`src/rtl/spi_master_tx.sv`:
```
// SPI mode-0 initiator: shifts one MSB-first word out on mosi while capturing miso,
// framed by cs_n, with a start/ready/done handshake towards the local logic.
module spi_master_tx #(
  parameter int unsigned DATA_W   = 8,
  parameter int unsigned HALF_PER = 2
) (
  input  logic              clk,
  input  logic              reset,
  input  logic              start,
  input  logic [DATA_W-1:0] tx_data,
  output logic              ready,
  output logic              done,
  output logic [DATA_W-1:0] rx_data,
  output logic              sck,
  output logic              cs_n,
  output logic              mosi,
  input  logic              miso
);

  localparam int unsigned HCNT_W = (HALF_PER > 1) ? $clog2(HALF_PER) : 1;
  localparam int unsigned BCNT_W = $clog2(DATA_W);
  localparam logic [HCNT_W-1:0] HCNT_LAST = HCNT_W'(HALF_PER - 1);
  localparam logic [BCNT_W-1:0] BCNT_LAST = BCNT_W'(DATA_W - 1);

  typedef enum logic [1:0] {IDLE, LEAD, SHIFT, TRAIL} state_e;

  state_e            state_q, state_d;
  logic [HCNT_W-1:0] hcnt_q, hcnt_d;
  logic [BCNT_W-1:0] bcnt_q, bcnt_d;
  logic [DATA_W-1:0] tx_sh_q, tx_sh_d;
  logic [DATA_W-1:0] rx_sh_q, rx_sh_d;
  logic [DATA_W-1:0] rx_data_q, rx_data_d;
  logic              sck_q, sck_d;
  logic              cs_n_q, cs_n_d;
  logic              mosi_q, mosi_d;
  logic              ready_q, ready_d;
  logic              done_q, done_d;
  logic              half_end;

  assign half_end = (hcnt_q == HCNT_LAST);

  // State register
  always_ff @(posedge clk) begin
    if (!reset) state_q <= IDLE;
    else        state_q <= state_d;
  end

  // Next-state logic
  always_comb begin
    state_d = state_q;
    case (state_q)
      IDLE:    if (start) state_d = LEAD;
      LEAD:    if (half_end) state_d = SHIFT;
      SHIFT:   if (half_end && sck_q && (bcnt_q == BCNT_LAST)) state_d = TRAIL;
      TRAIL:   if (half_end) state_d = IDLE;
      default: state_d = IDLE;
    endcase
  end

  // Counters, shifters and registered pin values for the next cycle
  always_comb begin
    hcnt_d    = hcnt_q;
    bcnt_d    = bcnt_q;
    tx_sh_d   = tx_sh_q;
    rx_sh_d   = rx_sh_q;
    rx_data_d = rx_data_q;
    sck_d     = sck_q;
    cs_n_d    = cs_n_q;
    mosi_d    = mosi_q;
    ready_d   = ready_q;
    done_d    = 1'b0;
    case (state_q)
      IDLE: begin
        if (start) begin
          tx_sh_d = tx_data;
          mosi_d  = tx_data[DATA_W-1];
          cs_n_d  = 1'b0;
          ready_d = 1'b0;
          sck_d   = 1'b0;
          hcnt_d  = '0;
          bcnt_d  = '0;
        end
      end
      LEAD: begin
        if (half_end) begin
          hcnt_d  = '0;
          sck_d   = 1'b1;
          rx_sh_d = {rx_sh_q[DATA_W-2:0], miso};
        end else begin
          hcnt_d = hcnt_q + HCNT_W'(1);
        end
      end
      SHIFT: begin
        if (!half_end) begin
          hcnt_d = hcnt_q + HCNT_W'(1);
        end else begin
          hcnt_d = '0;
          if (sck_q) begin
            sck_d = 1'b0;
            // Rotate rather than shift so the word stays intact; mosi follows the next-lower bit.
            if (bcnt_q != BCNT_LAST) begin
              bcnt_d  = bcnt_q + BCNT_W'(1);
              mosi_d  = tx_sh_q[DATA_W-2];
              tx_sh_d = {tx_sh_q[DATA_W-2:0], tx_sh_q[DATA_W-1]};
            end
          end else begin
            sck_d   = 1'b1;
            rx_sh_d = {rx_sh_q[DATA_W-2:0], miso};
          end
        end
      end
      TRAIL: begin
        if (!half_end) begin
          hcnt_d = hcnt_q + HCNT_W'(1);
        end else begin
          hcnt_d    = '0;
          bcnt_d    = '0;
          cs_n_d    = 1'b1;
          mosi_d    = 1'b0;
          done_d    = 1'b1;
          ready_d   = 1'b1;
          rx_data_d = rx_sh_q;
        end
      end
      default: ;
    endcase
  end

  // Datapath and output registers
  always_ff @(posedge clk) begin
    if (!reset) begin
      hcnt_q    <= '0;
      bcnt_q    <= '0;
      tx_sh_q   <= '0;
      rx_sh_q   <= '0;
      rx_data_q <= '0;
      sck_q     <= 1'b0;
      cs_n_q    <= 1'b1;
      mosi_q    <= 1'b0;
      ready_q   <= 1'b1;
      done_q    <= 1'b0;
    end else begin
      hcnt_q    <= hcnt_d;
      bcnt_q    <= bcnt_d;
      tx_sh_q   <= tx_sh_d;
      rx_sh_q   <= rx_sh_d;
      rx_data_q <= rx_data_d;
      sck_q     <= sck_d;
      cs_n_q    <= cs_n_d;
      mosi_q    <= mosi_d;
      ready_q   <= ready_d;
      done_q    <= done_d;
    end
  end

  assign sck     = sck_q;
  assign cs_n    = cs_n_q;
  assign mosi    = mosi_q;
  assign ready   = ready_q;
  assign done    = done_q;
  assign rx_data = rx_data_q;

endmodule

```
`config.mk`:
```
export PLATFORM = ihp-sg13g2
export DESIGN_NAME = spi_master_tx
export DESIGN_NICKNAME = d
export VERILOG_FILES = /design/src/rtl/spi_master_tx.sv
export SDC_FILE = /design/constraint.sdc
export NUM_CORES = 1
export LEC_CHECK = 0
export ABC_CLOCK_PERIOD_IN_PS = 1110
export BUFFER_PORTS_ARGS = -buffer_cell sg13g2_buf_2
export CAP_MARGIN = 25
export CORE_MARGIN = 24
export CORE_UTILIZATION = 45
export DETAILED_ROUTE_END_ITERATION = 8
export GPL_ROUTABILITY_DRIVEN = 0
export PLACE_DENSITY = 0.68
export SYNTH_ARGS = -nofsm -noshare
export SYNTH_HDL_FRONTEND = slang
export SYNTH_SLANG_ARGS = --single-unit
```
`constraint.sdc`:
```
create_clock -name clk -period 1.11 [get_ports clk]
set_clock_uncertainty 0.2 [all_clocks]
set_input_delay 0.1665 -clock clk [delete_from_list [all_inputs] [get_ports clk]]
set_output_delay 0.1665 -clock clk [all_outputs]
set_load 0.005 [all_outputs]
```
==> results.json <==
{
  "status": "complete, but fails checks",
  "failed_checks": "negative setup slack",
  "r2r_start": "state_q[1]",
  "rr_worst_depth": 7,
  "tightest_slew_ns": 0.230,
  "syn2layout_area_growth_pct": 28.6,
  "hold_viol_final": 0,
  "yosysWarningCount": 1,
  "ios": 25,
  "fin_nets": 307,
  "core_area_um2": 7190,
  "syn_area_per_cell_um2": 17.4,
  "globalRouteTotalUtil_pct": 4.80,
  "drv_fanout": 0,
  "fp.dieH_um": 135,
  "post_drt_via_cell_ratio": 5.15,
  "slowest_delay_ns": 0.23,
  "yosysSeqAreaShare_pct": 49.3,
  "ir_drop_uv": 9310,
  "r2r_slack_ns": -0.05,
  "rsz0062_at_grt": "yes",
  "cts.sinks": 34,
  "worst_hold_path_type": "in -> reg",
  "drc": 0,
  "clock_latency_ns": 0.22,
  "grt_pass1_vias": 1633,
  "dominantRegCellSynth": "dfrbpq_1",
  "clk_path_buf_depth": 2,
  "portBuffers": 24,
  "grt_pass1_wl_mm": 9.56,
  "drive_gt1_share_pct": 25.4,
  "worstPathRequired_ns": 1.01,
  "drv_cap": 0,
  "dr_total_vias": 1539,
  "synthCells": 194,
  "critPathKind": "reg -> reg",
  "h-tree-depth": 3,
  "clkTransAtPathRegs_ns": 0.04,
  "syn_area_um2": 3380,
  "slowest_stage": "dfrbpq_2",
  "worstSetupStartpointType": "flop",
  "crit_fanout": 8,
  "num_antenna_cells": 0,
  "first_iter_violations": 73,
  "placedCellCount": 274,
  "drv_slew": 0,
  "power_density_nw_per_um2": 705,
  "cp_cell_sequence": "buf_8 -> nand2b_2 -> o21ai_1 -> buf_4 -> buf_1 -> nand3_1 -> a21oi_1",
  "routed_wl_mm": 5.94,
  "grt_start_max_net_pins": 9,
  "layoutNonFillerInstCount": 299,
  "cts_root_buf": "buf_4",
  "num_tap_cells": 0,
  "avgRoutedWirePerCell_um": 19.9,
  "r2r-end": "rx_sh_q[3]",
  "final_core_util_pct": 60.5,
  "hold_start": "reset",
  "hold_depth": 3,
  "period_needed_ns": 1.16,
  "max_freq_ghz": 0.866,
  "dieArea_um2": 18100,
  "initial_core_util_pct": 47.0,
  "hpwl_mm": 4.49,
  "holdWs_ns": 0.0232,
  "synth_cell_type_count": 30,
  "synth_seq_cells": 34,
  "rows": 22,
  "gr-total-overflow": 0,
  "drt_first_pass_iters": 4,
  "die-width_um": 135,
  "period_share_pct": 104,
  "cts_buffers": 9,
  "antenna_found_initial": 0,
  "slew_headroom_pct": 90.8,
  "ant_nets": 0,
  "p_leak_nw": 203,
  "critical_path_arrival_ns": 1.05,
  "cts_tree": "done",
  "hold_path_end": "ready",
  "setup_viol_count_final": 14,
  "cp-end-kind": "flop",
  "timing.final.ws_setup_ns": -0.0454
}
==> area by class of cell <==
cell class	instances	area [um^2]
Clock buffer	9	131
Tie cell	34	247
Fill cell	391	2840
Sequential cell	34	1670
Timing Repair Buffer	73	762
Multi-Input combinational cell	135	1460
Inverter	8	45.4
Clock inverter	6	32.7
==> layout by cell type (no fill, tap or decap), drive strengths merged <==
cell         count
nand4            1
nand2b           7
nand2            8
nor2b           11
a21oi           33
buf             80
nor2            12
a21o             2
mux2            16
o21ai           16
dfrbpq          34
or2              2
a22oi            2
and2             9
and3             2
inv             14
dlygate4sd3      2
a221oi           2
nand3b           1
tiehi           34
nand3           10
nor3             1
==> where the power goes <==
| part | internal, mW | switching, mW |
|---|---|---|
| sequential | 1.76 | 0.0415 |
| clock | 0.313 | 0.301 |
| combinational | 0.322 | 0.323 |
==> synth_stat cells (6+ instances only) <==
master | instances | area share, %
dfrbpq_1 | 34 | 49
a21oi_1 | 29 | 7.8
mux2_1 | 16 | 8.6
o21ai_1 | 16 | 4.3
nor2_1 | 11 | 2.4
nand3_1 | 10 | 2.7
nor2b_1 | 10 | 2.7
and2_1 | 9 | 2.4
nand2_1 | 8 | 1.7
inv_1 | 7 | 1.1
buf_1 | 6 | 1.3
nand2b_1 | 6 | 1.6
==> worst max-delay path: cells and delay by family, from the launching register on <==
family                 cells  cell delay, ns
AOI/OAI and AO/OA          2            0.17
DFF                        1            0.23
buffers and inverters      3            0.30
and+or+nand+nor            2            0.12
==> stage by stage <==
| step | power (mW) | TNS [ns] | cell area [um^2] | setup WS [ns] |
|---|---|---|---|---|
| 2_1_floorplan | 2.23 | 0 | 3620 | 0.0194 |
| 3_3_place_gp | 2.35 | -0.274 | 3920 | -0.0444 |
| 3_5_place_dp | 2.36 | -0.705 | 3920 | -0.0817 |
| 4_1_cts | 3.02 | -0.0808 | 4210 | -0.0288 |
| 5_1_grt | 3.20 | -1.36 | 4350 | -0.0979 |
| 6_report | 3.06 | -0.241 | 4350 | -0.0454 |
==> kinds of logic (layout without fill, tap and decap cells) <==
family | after synthesis | in the layout | share of synthesized area (%)
AO/OA/AOI/OAI | 55 | 55 | 16.0
buffers and inverters | 24 | 96 | 9.02
flip-flops | 34 | 34 | 49.3
multiplexers | 16 | 16 | 8.59
other | 1 | 34 | 0.215
AND/OR/NAND/NOR | 64 | 64 | 16.9
==> worst max path at each step <==
stage | depth (start not counted) | to | startpoint | slack [ns]
after floorplan | 7 | tx_sh_q[7] | sck | 0.02
after global placement | 6 | mosi | state_q[1] | -0.04
after detailed placement | 6 | rx_sh_q[0] | state_q[1] | -0.08
after CTS | 6 | rx_sh_q[0] | state_q[1] | -0.03
after global routing | 7 | rx_sh_q[3] | state_q[1] | -0.1
final | 7 | rx_sh_q[3] | state_q[1] | -0.05
==> flip-flops by register name (all words and copies together) (netlist names) <==
name	cells
rx_sh_q	8
state_q	2
ready	1
tx_sh_q	8
half_end	1
rx_data	8
bcnt_q	3
sck	1
done	1
mosi	1
==> what timing repair did <==
| item | CTS | global route |
|---|---|---|
| pin swaps | 14 | 17 |
| hold buffers | 2 | 0 |
| endpoints found under the setup margin | 27 | 31 |
| gates resized for setup | 13 | 18 |
| setup buffers | 2 | 6 |
| endpoints found under the hold margin | 2 | 0 |
==> layer usage <==
| layer | vias up | GRT usage, % | wire [um] |
|---|---|---|---|
| Metal5 | - | 0 | 0 |
| Metal4 | 0 | 0 | 36 |
| Metal3 | 16 | 7.47 | 2540 |
| Metal2 | 658 | 12.3 | 3360 |
| Metal1 | 865 | - | - |
Note: power is estimated with default switching activity, not from simulation.
